### src/rtl/bt_pkg.sv
// Balanced-ternary shared definitions.
// Trit encoding: 2'b01 = +1, 2'b10 = -1, 2'b11 = 0, 2'b00 = invalid.
// Provides the trit type, code constants, controller state enum, and
// helpers to negate a trit and turn a trit into a small signed value.
package bt_pkg;

    typedef logic [1:0] trit_t;

    localparam trit_t TRIT_POS  = 2'b01;
    localparam trit_t TRIT_NEG  = 2'b10;
    localparam trit_t TRIT_ZERO = 2'b11;
    localparam trit_t TRIT_BAD  = 2'b00;

    typedef enum logic [1:0] {
        IDLE = 2'b00,
        RUN  = 2'b01,
        DONE = 2'b10
    } state_t;

    // Negation swaps +1/-1. Zero and the invalid code both become a clean zero.
    function automatic trit_t trit_negate(input trit_t t);
        trit_t r;
        case (t)
            TRIT_POS: r = TRIT_NEG;
            TRIT_NEG: r = TRIT_POS;
            default:  r = TRIT_ZERO;
        endcase
        return r;
    endfunction

    // Arithmetic value of a trit. The invalid code counts as zero.
    function automatic logic signed [2:0] trit_value(input trit_t t);
        logic signed [2:0] v;
        case (t)
            TRIT_POS: v = 3'sb001;
            TRIT_NEG: v = 3'sb111;
            default:  v = 3'sb000;
        endcase
        return v;
    endfunction

endpackage

### src/rtl/bt_full_sub.sv
// One-trit balanced-ternary subtractor (combinational).
// Ports: x, y   - minuend / subtrahend trits
//        bin    - incoming borrow/carry trit
//        d      - difference trit
//        bout   - outgoing borrow/carry trit, with x - y + bin = 3*bout + d
//        bad    - x or y carries the invalid code (treated as zero)
module bt_full_sub
    import bt_pkg::*;
(
    input  trit_t x,
    input  trit_t y,
    input  trit_t bin,
    output trit_t d,
    output trit_t bout,
    output logic  bad
);

    logic signed [2:0] sum_s;

    // Sum in [-3, 3], then fold into a digit and a carry trit.
    always_comb begin
        sum_s = trit_value(x) + trit_value(trit_negate(y)) + trit_value(bin);
        d     = TRIT_ZERO;
        bout  = TRIT_ZERO;
        case (sum_s)
            3'sb011: begin d = TRIT_ZERO; bout = TRIT_POS;  end // +3
            3'sb010: begin d = TRIT_NEG;  bout = TRIT_POS;  end // +2
            3'sb001: begin d = TRIT_POS;  bout = TRIT_ZERO; end // +1
            3'sb000: begin d = TRIT_ZERO; bout = TRIT_ZERO; end //  0
            3'sb111: begin d = TRIT_NEG;  bout = TRIT_ZERO; end // -1
            3'sb110: begin d = TRIT_POS;  bout = TRIT_NEG;  end // -2
            3'sb101: begin d = TRIT_ZERO; bout = TRIT_NEG;  end // -3
            default: begin d = TRIT_ZERO; bout = TRIT_ZERO; end
        endcase
        bad = (x == TRIT_BAD) || (y == TRIT_BAD);
    end

endmodule

### src/rtl/bta_serial_sub.sv
// Trit-serial balanced-ternary subtractor: d = x - y, LS trit first.
// Ports: clk, rst (async active-high)
//        in_valid/in_ready  - operand handshake (x, y, NTRITS trits each)
//        out_valid/out_ready - result handshake
//        d   - NTRITS+1 trit difference, top trit is the final carry
//        err - an invalid trit code was present in the accepted operands
module bta_serial_sub
    import bt_pkg::*;
#(
    parameter int NTRITS = 4
)
(
    input  logic                    clk,
    input  logic                    rst,
    input  logic                    in_valid,
    output logic                    in_ready,
    input  logic [2*NTRITS-1:0]     x,
    input  logic [2*NTRITS-1:0]     y,
    output logic                    out_valid,
    input  logic                    out_ready,
    output logic [2*(NTRITS+1)-1:0] d,
    output logic                    err
);

    localparam int IDX_W  = (NTRITS > 1) ? $clog2(NTRITS) : 1;
    localparam int XSEL_W = $clog2(2 * NTRITS);
    localparam int DSEL_W = $clog2(2 * (NTRITS + 1));
    localparam logic [IDX_W-1:0] IDX_LAST = IDX_W'(NTRITS - 1);

    state_t                    state_r;
    logic [2*NTRITS-1:0]       x_r;
    logic [2*NTRITS-1:0]       y_r;
    trit_t                     carry_r;
    logic [IDX_W-1:0]          idx_r;
    logic [2*(NTRITS+1)-1:0]   d_r;
    logic                      err_r;
    logic                      in_ready_r;
    logic                      out_valid_r;

    logic [XSEL_W-1:0]         x_sel_s;
    logic [DSEL_W-1:0]         d_sel_s;
    trit_t                     fs_x_s;
    trit_t                     fs_y_s;
    trit_t                     fs_d_s;
    trit_t                     fs_bout_s;
    logic                      fs_bad_s;
    logic                      in_bad_s;

    // Scan incoming operands for invalid codes so err is known at accept.
    always_comb begin
        in_bad_s = 1'b0;
        for (int i = 0; i < NTRITS; i++) begin
            if ((x[2*i +: 2] == TRIT_BAD) || (y[2*i +: 2] == TRIT_BAD)) begin
                in_bad_s = 1'b1;
            end else begin
                in_bad_s = in_bad_s;
            end
        end
    end

    // Select the operand trits for the current position.
    always_comb begin
        x_sel_s = XSEL_W'({idx_r, 1'b0});
        d_sel_s = DSEL_W'({idx_r, 1'b0});
        fs_x_s  = x_r[x_sel_s +: 2];
        fs_y_s  = y_r[x_sel_s +: 2];
    end

    bt_full_sub u_full_sub (
        .x    (fs_x_s),
        .y    (fs_y_s),
        .bin  (carry_r),
        .d    (fs_d_s),
        .bout (fs_bout_s),
        .bad  (fs_bad_s)
    );

    // Controller: accept, one trit per cycle, then hold the result until taken.
    always_ff @(posedge clk or posedge rst) begin
        if (rst) begin
            state_r     <= IDLE;
            x_r         <= {NTRITS{TRIT_ZERO}};
            y_r         <= {NTRITS{TRIT_ZERO}};
            carry_r     <= TRIT_ZERO;
            idx_r       <= {IDX_W{1'b0}};
            d_r         <= {(NTRITS+1){TRIT_ZERO}};
            err_r       <= 1'b0;
            in_ready_r  <= 1'b1;
            out_valid_r <= 1'b0;
        end else begin
            case (state_r)
                IDLE: begin
                    if (in_valid && in_ready_r) begin
                        x_r        <= x;
                        y_r        <= y;
                        carry_r    <= TRIT_ZERO;
                        idx_r      <= {IDX_W{1'b0}};
                        d_r        <= {(NTRITS+1){TRIT_ZERO}};
                        err_r      <= in_bad_s;
                        in_ready_r <= 1'b0;
                        state_r    <= RUN;
                    end
                end
                RUN: begin
                    d_r[d_sel_s +: 2] <= fs_d_s;
                    carry_r           <= fs_bout_s;
                    // Redundant with the accept-time scan; keeps err tied to the
                    // same per-trit check the arithmetic sees.
                    err_r             <= err_r | fs_bad_s;
                    if (idx_r == IDX_LAST) begin
                        d_r[2*NTRITS +: 2] <= fs_bout_s;
                        idx_r              <= {IDX_W{1'b0}};
                        out_valid_r        <= 1'b1;
                        state_r            <= DONE;
                    end else begin
                        idx_r <= idx_r + IDX_W'(1'b1);
                    end
                end
                DONE: begin
                    if (out_ready) begin
                        out_valid_r <= 1'b0;
                        in_ready_r  <= 1'b1;
                        state_r     <= IDLE;
                    end
                end
                default: begin
                    out_valid_r <= 1'b0;
                    in_ready_r  <= 1'b1;
                    state_r     <= IDLE;
                end
            endcase
        end
    end

    assign in_ready  = in_ready_r;
    assign out_valid = out_valid_r;
    assign d         = d_r;
    assign err       = err_r;

endmodule

### config.mk
export PLATFORM = ihp-sg13g2
export DESIGN_NAME = bta_serial_sub
export DESIGN_NICKNAME = d
export VERILOG_FILES = /design/src/rtl/bt_pkg.sv /design/src/rtl/bt_full_sub.sv /design/src/rtl/bta_serial_sub.sv
export SDC_FILE = /design/constraint.sdc
export NUM_CORES = 1
export LEC_CHECK = 0
export BUFFER_PORTS_ARGS = -buffer_cell sg13g2_buf_2
export CAP_MARGIN = 40
export CORE_UTILIZATION = 60
export DETAILED_ROUTE_END_ITERATION = 6
export PLACE_DENSITY = 0.88
export SYNTH_ARGS = -nofsm -noshare
export SYNTH_HDL_FRONTEND = slang
export SYNTH_SLANG_ARGS = --single-unit
### constraint.sdc
create_clock -name clk -period 3.2 [get_ports clk]
set_clock_uncertainty 0.15 [all_clocks]
set_input_delay 0.16 -clock clk [delete_from_list [all_inputs] [get_ports clk]]
set_output_delay 0.16 -clock clk [all_outputs]
set_load 0.03 [all_outputs]
==> results of run 1 <==
-- repair_timing --
item / 4_1_cts / 5_1_grt
setup buffers: 0 / 0
endpoints found under the hold margin: 17 / 0
hold buffers: 17 / 0
-- sequential cells by signal (all words and copies together) (netlist names) --
| register | flops |
|---|---|
| x_r | 8 |
| d | 10 |
| state_r | 2 |
| carry_r | 2 |
| idx_r | 2 |
| err | 1 |
| y_r | 8 |
| out_valid | 1 |
| in_ready | 1 |
-- final cells by class --
| cell class | instances | area share |
|---|---|---|
| Clock buffer | 9 | 0.0287 |
| Clock inverter | 5 | 0.00598 |
| Inverter | 19 | 0.0227 |
| Multi-Input combinational cell | 174 | 0.406 |
| Sequential cell | 35 | 0.377 |
| Timing Repair Buffer | 71 | 0.160 |
-- metrics by stage --
step	instance area (sq um)	setup WS [ns]	std cells	utilization
floorplan	3840	1.59	242	-
global placement	4120	1.13	282	0.683
detailed placement	4120	1.05	282	0.683
CTS	4550	1.02	313	0.755
global route	4550	0.811	313	0.755
finish	4550	0.961	313	0.755
-- power by group through the flow --
stage          Sequential [W]  Clock [W]  Combinational, W
4_1_cts              0.000930   0.000212          0.000950
3_5_place_dp         0.000937          0          0.000928
3_3_place_gp         0.000934          0          0.000903
6_report             0.000935   0.000209          0.000967
5_1_grt              0.000954   0.000229           0.00107
2_1_floorplan        0.000915          0          0.000755
-- layer usage --
layer	up-vias	wire (microns)	track usage
Metal3	75	3060	0.120
Metal4	2	601	0.00476
Metal1	1015	-	-
Metal5	-	16	0
Metal2	902	4090	0.245
-- layout by cell type (no fill, tap or decap), types with 6 or more instances in the layout --
cell,instances
sg13g2_nor2_1,12
sg13g2_nor4_1,6
sg13g2_buf_1,22
sg13g2_inv_1,24
sg13g2_nand2_1,31
sg13g2_nand2b_1,7
sg13g2_or2_1,6
sg13g2_dlygate4sd3_1,17
sg13g2_nor3_1,7
sg13g2_and3_1,6
sg13g2_buf_4,9
sg13g2_o21ai_1,32
sg13g2_a21o_1,12
sg13g2_nor2b_1,6
sg13g2_dfrbpq_1,35
sg13g2_buf_2,32
sg13g2_a21oi_1,10
-- cell usage after synthesis --
cell / instances
sg13g2_nand4_1: 4
sg13g2_o21ai_1: 32
sg13g2_buf_16: 1
sg13g2_dfrbpq_1: 35
sg13g2_nor4_1: 6
sg13g2_nand3_1: 5
sg13g2_buf_8: 1
sg13g2_or2_1: 6
sg13g2_nor2b_1: 6
sg13g2_nand2b_1: 7
sg13g2_nor4_2: 1
sg13g2_mux4_1: 5
sg13g2_and2_1: 4
sg13g2_nand2_1: 31
sg13g2_a221oi_1: 5
sg13g2_buf_1: 7
sg13g2_or3_1: 1
sg13g2_buf_4: 1
sg13g2_nor3_1: 7
sg13g2_nor3_2: 1
sg13g2_a21o_1: 12
sg13g2_nor2_1: 12
sg13g2_and3_1: 6
sg13g2_a21oi_1: 10
sg13g2_mux2_1: 3
sg13g2_or4_1: 1
sg13g2_inv_1: 19
sg13g2_xnor2_1: 5
sg13g2_buf_2: 4
sg13g2_a22oi_1: 4
-- critical path, cell delays in order (launching register included) --
cell and delay (ns):
sg13g2_dfrbpq_1 0.23, sg13g2_buf_1 0.21, sg13g2_mux4_1 0.30, sg13g2_buf_1 0.13, sg13g2_buf_1 0.16, sg13g2_xnor2_1 0.17, sg13g2_a21o_1 0.12, sg13g2_nand4_1 0.27
sg13g2_nor4_1 0.25, sg13g2_a21o_1 0.15
-- cell families after synthesis --
family / after synthesis / share of synthesized area
and+or+nand+nor: 98 / 0.229
xor gates and xnor gates: 5 / 0.0189
muxes: 8 / 0.0639
buffers and inverters: 33 / 0.0714
AOI/OAI and AO/OA: 63 / 0.169
DFF: 35 / 0.447
-- how the worst max path moves through the flow --
| stage | start | to | cells after the start |
|---|---|---|---|
| after global routing | idx_r[0] | d[4] | 9 |
| after CTS | idx_r[0] | d[0] | 9 |
| after global placement | idx_r[0] | d[6] | 9 |
| after detailed placement | idx_r[0] | d[0] | 9 |
| final | idx_r[0] | d[0] | 9 |
| after floorplan | idx_r[0] | d[6] | 7 |
==> results_tabular.tex, run 1 <==
\begin{tabular}{lr}
\hline
Metric & Value \\
\hline
\multicolumn{2}{l}{\textbf{Pwr}} \\
\quad Internal Pwr Total & 0.00135 W \\
\quad Power Density & 464 nW/um\^{}2 \\
\quad Share of total power consumed by net switching & 0.361 \\
\quad Sequential cell fraction of total power & 0.443 \\
\quad Maximum vdd drop & 5.47 mV \\
\quad Proportion of power drawn by combinational gates & 0.458 \\
\quad Switching power summed over all nets & 0.000762 W \\
\quad Overall power & 0.00211 W \\
\quad Leak pwr & 124 nW \\
\quad Clock Power Share & 0.099 \\
\multicolumn{2}{l}{\textbf{GRT}} \\
\quad Total global-route track usage & 0.0885 \\
\quad Antenna violations before repair & 0 \\
\quad Wire length of the first global-routing pass & 12.7 mm \\
\quad Global route overflow & 0 \\
\quad Maximum number of pins on one net before global-route repair & 9 \\
\quad Vias in the first global route & 1998 \\
\multicolumn{2}{l}{\textbf{Clock network}} \\
\quad Worst-path clk slew & 0.04 ns \\
\quad TritonCTS clock tree & done \\
\quad Total clock buffers created by CTS & 9 \\
\quad Clk Tree Root Cell & sg13g2\_buf\_4 \\
\quad Number of levels the H-tree was split into & 3 \\
\quad Buffer depth of the longest clock path & 2 \\
\quad Clock sink total & 35 \\
\quad Clock latency on the worst-skew pair & 0.22 ns \\
\quad Total of cells resized after clock tree synthesis & 0 \\
\multicolumn{2}{l}{\textbf{Logic synthesis}} \\
\quad Netlist Area Pre-Place & 3840 sq um \\
\quad Largest cells by area after synthesis & sg13g2\_dfrbpq\_1 45\%, sg13g2\_o21ai\_1 7.6\%, sg13g2\_nand2\_1 5.9\%, sg13g2\_mux4\_1 5.0\%, sg13g2\_a21o\_1 4.0\% \\
\quad Count of distinct cell types in the synthesized netlist & 30 \\
\quad Number of synthesized register bits & 35 \\
\quad Yosys Warn Count & 1 \\
\quad Syn Area/Cell & 15.8 sq um \\
\quad Post-synth top area share & 0.447 \\
\quad Post-synthesis cell type with the largest combined area & sg13g2\_dfrbpq\_1 \\
\quad Synth Instances & 242 \\
\quad Share of the yosys chip area belonging to registers & 0.447 \\
\quad Post-synth net total & 262 \\
\multicolumn{2}{l}{\textbf{Die}} \\
\quad Total die area & 13200 sq um \\
\quad Horizontal die dimension & 115 microns \\
\quad Number of well taps & 0 \\
\quad Initial core utilization & 0.637 \\
\quad Floorplan core area & 6020 sq um \\
\quad Number of cell rows & 20 \\
\quad Die height & 115 microns \\
\quad IO Pins & 33 \\
\multicolumn{2}{l}{\textbf{Drt}} \\
\quad Via/cell ratio & 6.37 \\
\quad Detailed-router iteration count before antenna repair & 4 \\
\quad Antenna Violating Nets Remaining & 0 \\
\quad Number of design-rule violations left by the first detailed-router iteration & 157 \\
\quad Vias after detailed routing & 1994 \\
\quad Number of remaining DRC errors & 0 \\
\quad Sum of routed wire length over all layers & 7.77 mm \\
\quad Avg WL per Cell & 24.8 microns \\
\multicolumn{2}{l}{\textbf{Layout}} \\
\quad Count of inserted antenna diode cells & 0 \\
\quad Layout-stage area growth over the synthesis result & 18.6\% \\
\quad Fillers & 250 \\
\quad Net count of the finished layout & 330 \\
\quad Area of combinational cells with multiple inputs & 1850 sq um \\
\quad Storage cell area & 1710 sq um \\
\quad Proportion of layout cells with a drive suffix above 1 & 0.137 \\
\multicolumn{2}{l}{\textbf{Job}} \\
\quad Max-capacitance violation count & 0 \\
\multicolumn{2}{l}{\textbf{STA}} \\
\quad Setup total negative slack & 0 ns \\
\quad Maximum operating frequency & 447 MHz \\
\quad Setup violators final & 0 \\
\quad RSZ-0062 raised after global routing & no \\
\quad Tcrit/Tclk final & 0.700 \\
\quad Transition time of the tightest slew-check pin & 0.384 ns \\
\quad Final hold vios & 0 \\
\quad Hold Worst Slack & 0.0377 ns \\
\quad Max-slew headroom at the worst pin & 0.847 \\
\quad Final Slew Violations & 0 \\
\quad Final Critical Period & 2.24 ns \\
\quad Pins over their fanout limit & 0 \\
\multicolumn{2}{l}{\textbf{Worst hold path}} \\
\quad Worst hold start & in\_valid \\
\quad Worst Hold Class & in -> reg \\
\quad Hold Path Stages & 3 \\
\quad Hold endpoint & in\_ready \\
\multicolumn{2}{l}{\textbf{Critical path}} \\
\quad Startpoint Class & flop \\
\quad Type of the worst setup path & reg -> reg \\
\quad Required @ worst endpoint & 3.15 ns \\
\quad Reg2reg start & idx\_r[0] \\
\quad Slack of the worst reg-to-reg path & 0.96 ns \\
\quad Crit end category & flop \\
\quad Peak fanout along the critical path & 8 \\
\quad Length in cells of the worst reg-to-reg path & 9 \\
\quad Endpoint of the worst register-to-register path & d[0] \\
\quad Signal arrival time at the worst endpoint & 2.19 ns \\
\multicolumn{2}{l}{\textbf{Placement}} \\
\quad Final Wtd Congestion & 0.500 \\
\quad Buffers on Ports & 32 \\
\quad DP Wirelength & 5.32 mm \\
\multicolumn{2}{l}{\textbf{Outcome}} \\
\quad Run status & finished, final reports clean \\
\hline
\end{tabular}
Power figures use the tool's default switching activity.
==> run 2, diff against run 1 <==
Settings changed: CORE_UTILIZATION 60 to 58, PLACE_DENSITY 0.88 to 0.85.
Clock period 3.2 ns to 2.31 ns, I/O delays scaled along.
==> run 2 against run 1 <==
Compared with the run above: count of clock-buffer cells in the layout did not move; total power is 40% higher; fmax is 13% higher; first-iteration DRC count up 7.0%; global-route usage down 0.27 points; combinational power increased by 40%; non-clock buffer count grew 3; register-to-register slack worse by 0.63 ns; die area grew 2.4%; largest cell class unchanged.
==> results_tabular.tex, run 2 (synthesis gave the netlist of run 1 again) <==
\begin{tabular}{lr}
\hline
Metric & Value \\
\hline
\multicolumn{2}{l}{\textbf{STA}} \\
\quad Final hold vios & 0 (unchanged) \\
\quad RSZ-0062 raised after global routing & no \\
\quad Tcrit/Tclk final & 0.855 (+0.155) \\
\quad Hold Worst Slack & 0.0624 ns (+0.0247 ns) \\
\quad Max-slew headroom at the worst pin & 0.830 (-0.0174) \\
\quad Final Slew Violations & 0 (unchanged) \\
\quad Final Critical Period & 1.97 ns (-0.264 ns) \\
\quad Maximum operating frequency & 507 MHz (+13\%) \\
\quad Setup ws final & 0.336 ns (-0.626 ns) \\
\quad Transition time of the tightest slew-check pin & 0.427 ns (+0.0436 ns) \\
\quad Setup violators final & 0 (unchanged) \\
\quad Setup total negative slack & 0 ns (unchanged) \\
\quad Pins over their fanout limit & 0 (unchanged) \\
\multicolumn{2}{l}{\textbf{Critical path}} \\
\quad Startpoint Class & flop \\
\quad Required @ worst endpoint & 2.27 ns (-0.88 ns) \\
\quad Peak fanout along the critical path & 8 (unchanged) \\
\quad Beginning of the critical path & idx\_r[1] \\
\quad Signal arrival time at the worst endpoint & 1.93 ns (-0.26 ns) \\
\quad Type of the worst setup path & reg -> reg \\
\quad Reg2reg start & idx\_r[1] \\
\quad Crit end category & flop \\
\quad Slack of the worst reg-to-reg path & 0.34 ns (-0.63 ns) \\
\quad Endpoint of the worst register-to-register path & d[4] \\
\quad Length in cells of the worst reg-to-reg path & 9 (unchanged) \\
\multicolumn{2}{l}{\textbf{Placement}} \\
\quad DP Wirelength & 5.52 mm (+3.7\%) \\
\quad Buffers on Ports & 32 (unchanged) \\
\quad Final Wtd Congestion & 0.478 (-4.5\%) \\
\quad Number of placed instances with taps included & 284 (+0.71\%) \\
\quad Place WS & 0.365 ns (-0.682 ns) \\
\multicolumn{2}{l}{\textbf{Worst hold path}} \\
\quad Worst Hold Class & in -> async \\
\multicolumn{2}{l}{\textbf{Job}} \\
\quad Max-capacitance violation count & 0 (unchanged) \\
\multicolumn{2}{l}{\textbf{Pwr}} \\
\quad Power Density & 644 nW/um\^{}2 (+39\%) \\
\quad Maximum vdd drop & 4.83 mV (-12\%) \\
\quad Leak pwr & 144 nW (+16\%) \\
\multicolumn{2}{l}{\textbf{Die}} \\
\quad Horizontal die dimension & 116 microns (+1.2\%) \\
\quad IO Pins & 33 (unchanged) \\
\quad Total die area & 13500 sq um (+2.4\%) \\
\quad Floorplan core area & 6400 sq um (+6.3\%) \\
\quad Die height & 116 microns (+1.2\%) \\
\quad Number of well taps & 0 (unchanged) \\
\quad Number of cell rows & 21 (+5.0\%) \\
\quad Initial core utilization & 0.599 (-0.0375) \\
\multicolumn{2}{l}{\textbf{Clock network}} \\
\quad Clock sink total & 35 (unchanged) \\
\quad Clock latency on the worst-skew pair & 0.23 ns (about the same) \\
\quad Buffer depth of the longest clock path & 2 (unchanged) \\
\quad Total clock buffers created by CTS & 9 (unchanged) \\
\quad Clk Tree Root Cell & sg13g2\_buf\_4 \\
\quad Worst-path clk slew & 0.04 ns (about the same) \\
\quad Number of buffers inserted to repair setup after CTS & 0 (unchanged) \\
\quad TritonCTS clock tree & done \\
\quad Number of levels the H-tree was split into & 3 (unchanged) \\
\multicolumn{2}{l}{\textbf{Drt}} \\
\quad Number of remaining DRC errors & 0 (unchanged) \\
\quad Number of design-rule violations left by the first detailed-router iteration & 168 (+7.0\%) \\
\quad Sum of routed wire length over all layers & 8.08 mm (+4.0\%) \\
\quad Vias after detailed routing & 2103 (+5.5\%) \\
\quad Antenna Violating Nets Remaining & 0 (unchanged) \\
\quad Detailed-router iteration count before antenna repair & 5 (+1) \\
\quad Avg WL per Cell & 25.6 microns (+3.0\%) \\
\quad Via/cell ratio & 6.66 (+4.5\%) \\
\multicolumn{2}{l}{\textbf{Layout}} \\
\quad Layout-stage area growth over the synthesis result & 19.5\% \\
\quad Most common library cell in the layout ignoring fill and taps & sg13g2\_dfrbpq\_1 \\
\quad Non-filler cells in the finished layout & 316 (+0.96\%) \\
\quad Proportion of layout cells with a drive suffix above 1 & 0.139 (+0.00186) \\
\quad Count of inserted antenna diode cells & 0 (unchanged) \\
\quad Max reg flops & 10 (unchanged) \\
\quad Commonest cells after routing, fill and taps aside & 35 x sg13g2\_dfrbpq\_1, 33 x sg13g2\_buf\_2, 32 x sg13g2\_o21ai\_1, 31 x sg13g2\_nand2\_1, 24 x sg13g2\_inv\_1 \\
\quad Net count of the finished layout & 333 (+0.91\%) \\
\multicolumn{2}{l}{\textbf{GRT}} \\
\quad Total global-route track usage & 0.0858 (-0.00265) \\
\quad Maximum number of pins on one net before global-route repair & 9 (unchanged) \\
\quad Global route overflow & 0 (unchanged) \\
\quad Antenna violations before repair & 0 (unchanged) \\
\quad Wire length of the first global-routing pass & 13.1 mm (+2.8\%) \\
\quad Vias in the first global route & 1996 (-0.10\%) \\
\multicolumn{2}{l}{\textbf{Outcome}} \\
\quad Run status & finished, final reports clean \\
\hline
\end{tabular}
==> run 2: changes by cell type in the layout (fill, tap and decap cells not counted), sizes merged <==
| cell | change |
|---|---|
| buf | +2 |
| dlygate4sd3 | +1 |
==> run 2: worst max path at each step <==
stage	slack, ns	depth (start not counted)	end
2_1_floorplan	0.70	7	d[6]
3_3_place_gp	0.45	8	d[0]
3_5_place_dp	0.37	9	d[4]
4_1_cts	0.36	9	d[4]
5_1_grt	0.20	9	d[6]
6_report	0.34	9	d[4]
==> run 2: worst max-delay path, stage by stage, from the launching register on <==
cell	delay, ns
sg13g2_dfrbpq_1	0.29
sg13g2_buf_1	0.18
sg13g2_mux4_1	0.26
sg13g2_buf_1	0.15
sg13g2_buf_1	0.13
sg13g2_nand2b_1	0.07
sg13g2_a21oi_1	0.08
sg13g2_nor4_1	0.22
sg13g2_a22oi_1	0.20
sg13g2_a21o_1	0.14
==> run 2: cell type report <==
cell class / instances / area [sq um]
clock buffers: 9 / 131
clock inverters: 5 / 27.2
fillers: 289 / 1820
inverters: 19 / 103
multi-input cells: 174 / 1850
flip-flops and latches: 35 / 1710
repair buffers: 74 / 760
==> run 2: per-stage QoR <==
step	area (sq um)	total power (W)	util
4_1_cts	4580	0.00292	0.716
5_1_grt	4580	0.00314	0.716
3_3_place_gp	4130	0.00255	0.645
2_1_floorplan	3840	0.00231	-
3_5_place_dp	4130	0.00260	0.645
6_report	4580	0.00295	0.716
==> run 2: layer usage <==
layer	vias up	part of all wire	track usage	wire, microns
Metal1	1024	-	-	-
Metal2	950	0.56	0.256	4490
Metal3	127	0.35	0.106	2830
Metal4	2	0.092	0.00210	745
Metal5	-	0.0020	0	16
==> run 2: report_power, final <==
part	internal, W	switching, W
registers	0.00117	0.000133
logic	0.000558	0.000794
clock network	0.000149	0.000149
total	0.00188	0.00108
==> run 2: what timing repair did <==
item	CTS	global route
resized for setup	0	0
hold buffers	18	0
endpoints found under the hold margin	18	0
setup endpoints to repair	0	0
==> run 3, diff against run 2 <==
Settings changed: ABC_AREA from default to 1, CORE_UTILIZATION 58 to 57, PLACE_DENSITY 0.85 to 0.84.
==> run 3 against run 2 <==
Compared with the run above: die area shrank 1.8%; largest cell class is now registers; core utilization rose by 1.1 points; count of clock-buffer cells in the layout stayed put; worst hold slack better by 0.035 ns; critical path depth up 5; non-clock buffer count is 14 lower; first-iteration DRC count shrank 36%; final area shrank 4.5%; via count shrank 11%.
==> results_tabular.tex, run 3 <==
\begin{tabular}{lr}
\hline
Metric & Value \\
\hline
\multicolumn{2}{l}{\textbf{Drt}} \\
\quad Detailed-router iteration count before antenna repair & 4 (-1) \\
\quad Via/cell ratio & 5.75 (-14\%) \\
\quad Number of remaining DRC errors & 0 (unchanged) \\
\quad Number of design-rule violations left by the first detailed-router iteration & 107 (-36\%) \\
\quad Antenna Violating Nets Remaining & 0 (unchanged) \\
\quad Sum of routed wire length over all layers & 7.03 mm (-13\%) \\
\quad Vias after detailed routing & 1874 (-11\%) \\
\quad Avg WL per Cell & 21.6 microns (-16\%) \\
\multicolumn{2}{l}{\textbf{GRT}} \\
\quad Maximum number of pins on one net before global-route repair & 9 (unchanged) \\
\quad Global route overflow & 0 (unchanged) \\
\quad Total global-route track usage & 0.0766 (-0.00918) \\
\quad Antenna violations before repair & 0 (unchanged) \\
\quad Wire length of the first global-routing pass & 11.3 mm (-13\%) \\
\quad Vias in the first global route & 1805 (-9.6\%) \\
\multicolumn{2}{l}{\textbf{Clock network}} \\
\quad Number of buffers inserted to repair setup after CTS & 0 (unchanged) \\
\quad Worst-path clk slew & 0.04 ns (about the same) \\
\quad Clock latency on the worst-skew pair & 0.22 ns (about the same) \\
\quad Total clock buffers created by CTS & 9 (unchanged) \\
\quad Total of cells resized after clock tree synthesis & 0 (unchanged) \\
\quad Clk Tree Root Cell & sg13g2\_buf\_4 \\
\quad TritonCTS clock tree & done \\
\quad Number of levels the H-tree was split into & 3 (unchanged) \\
\quad Clock sink total & 35 (unchanged) \\
\quad Buffer depth of the longest clock path & 2 (unchanged) \\
\multicolumn{2}{l}{\textbf{Logic synthesis}} \\
\quad Post-synth top area share & 0.467 (+0.0201) \\
\quad Post-synthesis cell type with the largest combined area & sg13g2\_dfrbpq\_1 \\
\quad Synth Instances & 258 (+6.6\%) \\
\quad Yosys Warn Count & 1 (unchanged) \\
\quad Largest cells by area after synthesis & sg13g2\_dfrbpq\_1 47\%, sg13g2\_nand2\_1 8.3\%, sg13g2\_o21ai\_1 7.9\%, sg13g2\_nor2\_1 7.3\%, sg13g2\_nand2\_2 4.2\% \\
\quad Post-synth net total & 278 (+6.1\%) \\
\quad Most common library cells after synthesis & 42 x sg13g2\_nand2\_1, 37 x sg13g2\_nor2\_1, 35 x sg13g2\_dfrbpq\_1, 32 x sg13g2\_o21ai\_1, 27 x sg13g2\_inv\_1 \\
\quad Most instantiated flip-flop cell in the synthesis netlist & sg13g2\_dfrbpq\_1 \\
\quad Most frequent cell after synthesis & sg13g2\_nand2\_1 \\
\quad Number of synthesized register bits & 35 (unchanged) \\
\quad Count of distinct cell types in the synthesized netlist & 27 (-10\%) \\
\quad Syn Area/Cell & 14.2 sq um (-10\%) \\
\quad Share of the yosys chip area belonging to registers & 0.467 (+0.0201) \\
\quad Netlist Area Pre-Place & 3670 sq um (-4.3\%) \\
\multicolumn{2}{l}{\textbf{Die}} \\
\quad Floorplan core area & 6020 sq um (-5.9\%) \\
\quad Total die area & 13300 sq um (-1.8\%) \\
\quad Number of cell rows & 20 (-4.8\%) \\
\quad Horizontal die dimension & 115 microns (-0.92\%) \\
\quad Initial core utilization & 0.609 (+0.0101) \\
\quad IO Pins & 33 (unchanged) \\
\quad Die height & 115 microns (-0.92\%) \\
\quad Number of well taps & 0 (unchanged) \\
\multicolumn{2}{l}{\textbf{STA}} \\
\quad Maximum operating frequency & 524 MHz (+3.4\%) \\
\quad RSZ-0062 raised after global routing & no \\
\quad Transition time of the tightest slew-check pin & 0.334 ns (-0.0929 ns) \\
\quad Final Critical Period & 1.91 ns (-0.0656 ns) \\
\quad Max-slew headroom at the worst pin & 0.867 (+0.0370) \\
\quad Tcrit/Tclk final & 0.826 (-0.0284) \\
\quad Setup total negative slack & 0 ns (unchanged) \\
\quad Final hold vios & 0 (unchanged) \\
\quad Setup violators final & 0 (unchanged) \\
\quad Pins over their fanout limit & 0 (unchanged) \\
\quad Setup ws final & 0.401 ns (+0.0656 ns) \\
\quad Final Slew Violations & 0 (unchanged) \\
\multicolumn{2}{l}{\textbf{Placement}} \\
\quad Area after DPL & 3940 sq um (-4.6\%) \\
\quad DP Wirelength & 5.27 mm (-4.5\%) \\
\quad Final Wtd Congestion & 0.499 (+4.5\%) \\
\quad Place WS & 0.408 ns (+0.0433 ns) \\
\quad Buffers on Ports & 32 (unchanged) \\
\multicolumn{2}{l}{\textbf{Critical path}} \\
\quad Crit end category & flop \\
\quad Required @ worst endpoint & 2.26 ns (about the same) \\
\quad Cell at the slowest stage of the critical path & sg13g2\_dfrbpq\_1 \\
\quad Slack of the worst reg-to-reg path & 0.40 ns (+0.07 ns) \\
\quad Signal arrival time at the worst endpoint & 1.86 ns (-0.07 ns) \\
\quad Type of the worst setup path & reg -> reg \\
\quad Startpoint Class & flop \\
\quad Delay of the slowest critical-path stage & 0.25 ns (-0.04 ns) \\
\quad Peak fanout along the critical path & 8 (unchanged) \\
\quad Crit-path most repeated cell & sg13g2\_nand2\_2 \\
\quad Cell chain of the critical path & buf\_1 -> nand2\_2 -> nor2\_1 -> a21oi\_1 -> nand2\_1 -> nand2\_1 -> nand2\_2 -> a21oi\_2 -> xnor2\_1 -> nor2\_2 -> nand2\_2 -> nand2\_2 -> nand2\_2 -> a21oi\_2 \\
\multicolumn{2}{l}{\textbf{Layout}} \\
\quad Most common library cell in the layout ignoring fill and taps & sg13g2\_nand2\_1 \\
\quad Proportion of layout cells with a drive suffix above 1 & 0.224 (+0.0847) \\
\quad Count of inserted antenna diode cells & 0 (unchanged) \\
\quad Max reg flops & 10 (unchanged) \\
\quad Util after Layout & 0.727 (+0.0108) \\
\quad Layout-stage area growth over the synthesis result & 19.3\% \\
\quad Net count of the finished layout & 343 (+3.0\%) \\
\quad Commonest cells after routing, fill and taps aside & 42 x sg13g2\_nand2\_1, 37 x sg13g2\_nor2\_1, 35 x sg13g2\_dfrbpq\_1 \\
\quad Final design instance area without fill & 4380 sq um (-4.5\%) \\
\multicolumn{2}{l}{\textbf{Job}} \\
\quad Max-capacitance violation count & 0 (unchanged) \\
\multicolumn{2}{l}{\textbf{Worst hold path}} \\
\quad Worst Hold Class & in -> async \\
\multicolumn{2}{l}{\textbf{Outcome}} \\
\quad Run status & finished, final reports clean \\
\hline
\end{tabular}
-- run 3: cell count changes in the layout (fill, tap and decap cells not counted), moves of 6 or more --
cell	delta
sg13g2_a21o_1	-11
sg13g2_and3_1	-6
sg13g2_buf_1	-12
sg13g2_inv_1	+8
sg13g2_nand2_1	+11
sg13g2_nand2_2	+14
sg13g2_nor2_1	+25
sg13g2_nor2_2	+7
-- run 3: kinds of logic (layout without fill, tap and decap cells) --
family / Yosys count / after routing / synth area share
compound gates: 53 / 53 / 0.140
xor+xnor: 6 / 6 / 0.0237
buf+inv: 36 / 104 / 0.0756
flops: 35 / 35 / 0.467
simple gates: 128 / 128 / 0.294
-- run 3: path summary, 6_finish.rpt --
check	depth (start not counted)	startpoint	endpoint
min in group clk	8	in_valid	in_ready
max in group asynchronous	4	rst	carry_r[0]
worst min register to register	2	out_valid	out_valid
worst max register to register	14	idx_r[0]	d[1]
worst max-delay path	14	idx_r[0]	d[1]
worst min-delay path	2	rst	x_r[0]
-- run 3: cell type report --
class	instances	area [sq um]
Clock inverter	5	27.2
Multi-Input combinational cell	187	1680
Clock buffer	9	131
Sequential cell	35	1710
Timing Repair Buffer	60	648
Fill cell	282	1650
Inverter	30	180
-- run 3: metal layers --
layer   GRT usage  part of all wire  vias to the layer above  routed length, microns
Metal4    0.00317             0.047                        0                     328
Metal1          -                 -                      983                       -
Metal5          0                 0                        -                       0
Metal3      0.105              0.40                       61                    2830
Metal2      0.214              0.55                      830                    3870
-- run 3: stage by stage --
stage / hold slack [ns] / instances
floorplan: 0.0469 / 258
global placement: 0.114 / 295
detailed placement: 0.114 / 295
CTS: 0.0825 / 326
global route: 0.0903 / 326
finish: 0.0972 / 326
-- run 3: what timing repair did --
| action | 4_1_cts | 5_1_grt |
|---|---|---|
| setup endpoints to repair | 0 | 0 |
| hold buffers | 17 | 0 |
| endpoints found under the hold margin | 18 | 0 |
-- run 3: critical path: cells and delay by family, from the launching register on --
family / cells / cell delay, ns
compound gates: 3 / 0.25
xor+xnor: 1 / 0.14
buf+inv: 1 / 0.20
flops: 1 / 0.25
simple gates: 9 / 0.80
Power of run 3 is left out: the tool's default activity adds up to more than one toggle a clock period on the data nets, which glitch-free logic cannot reach.
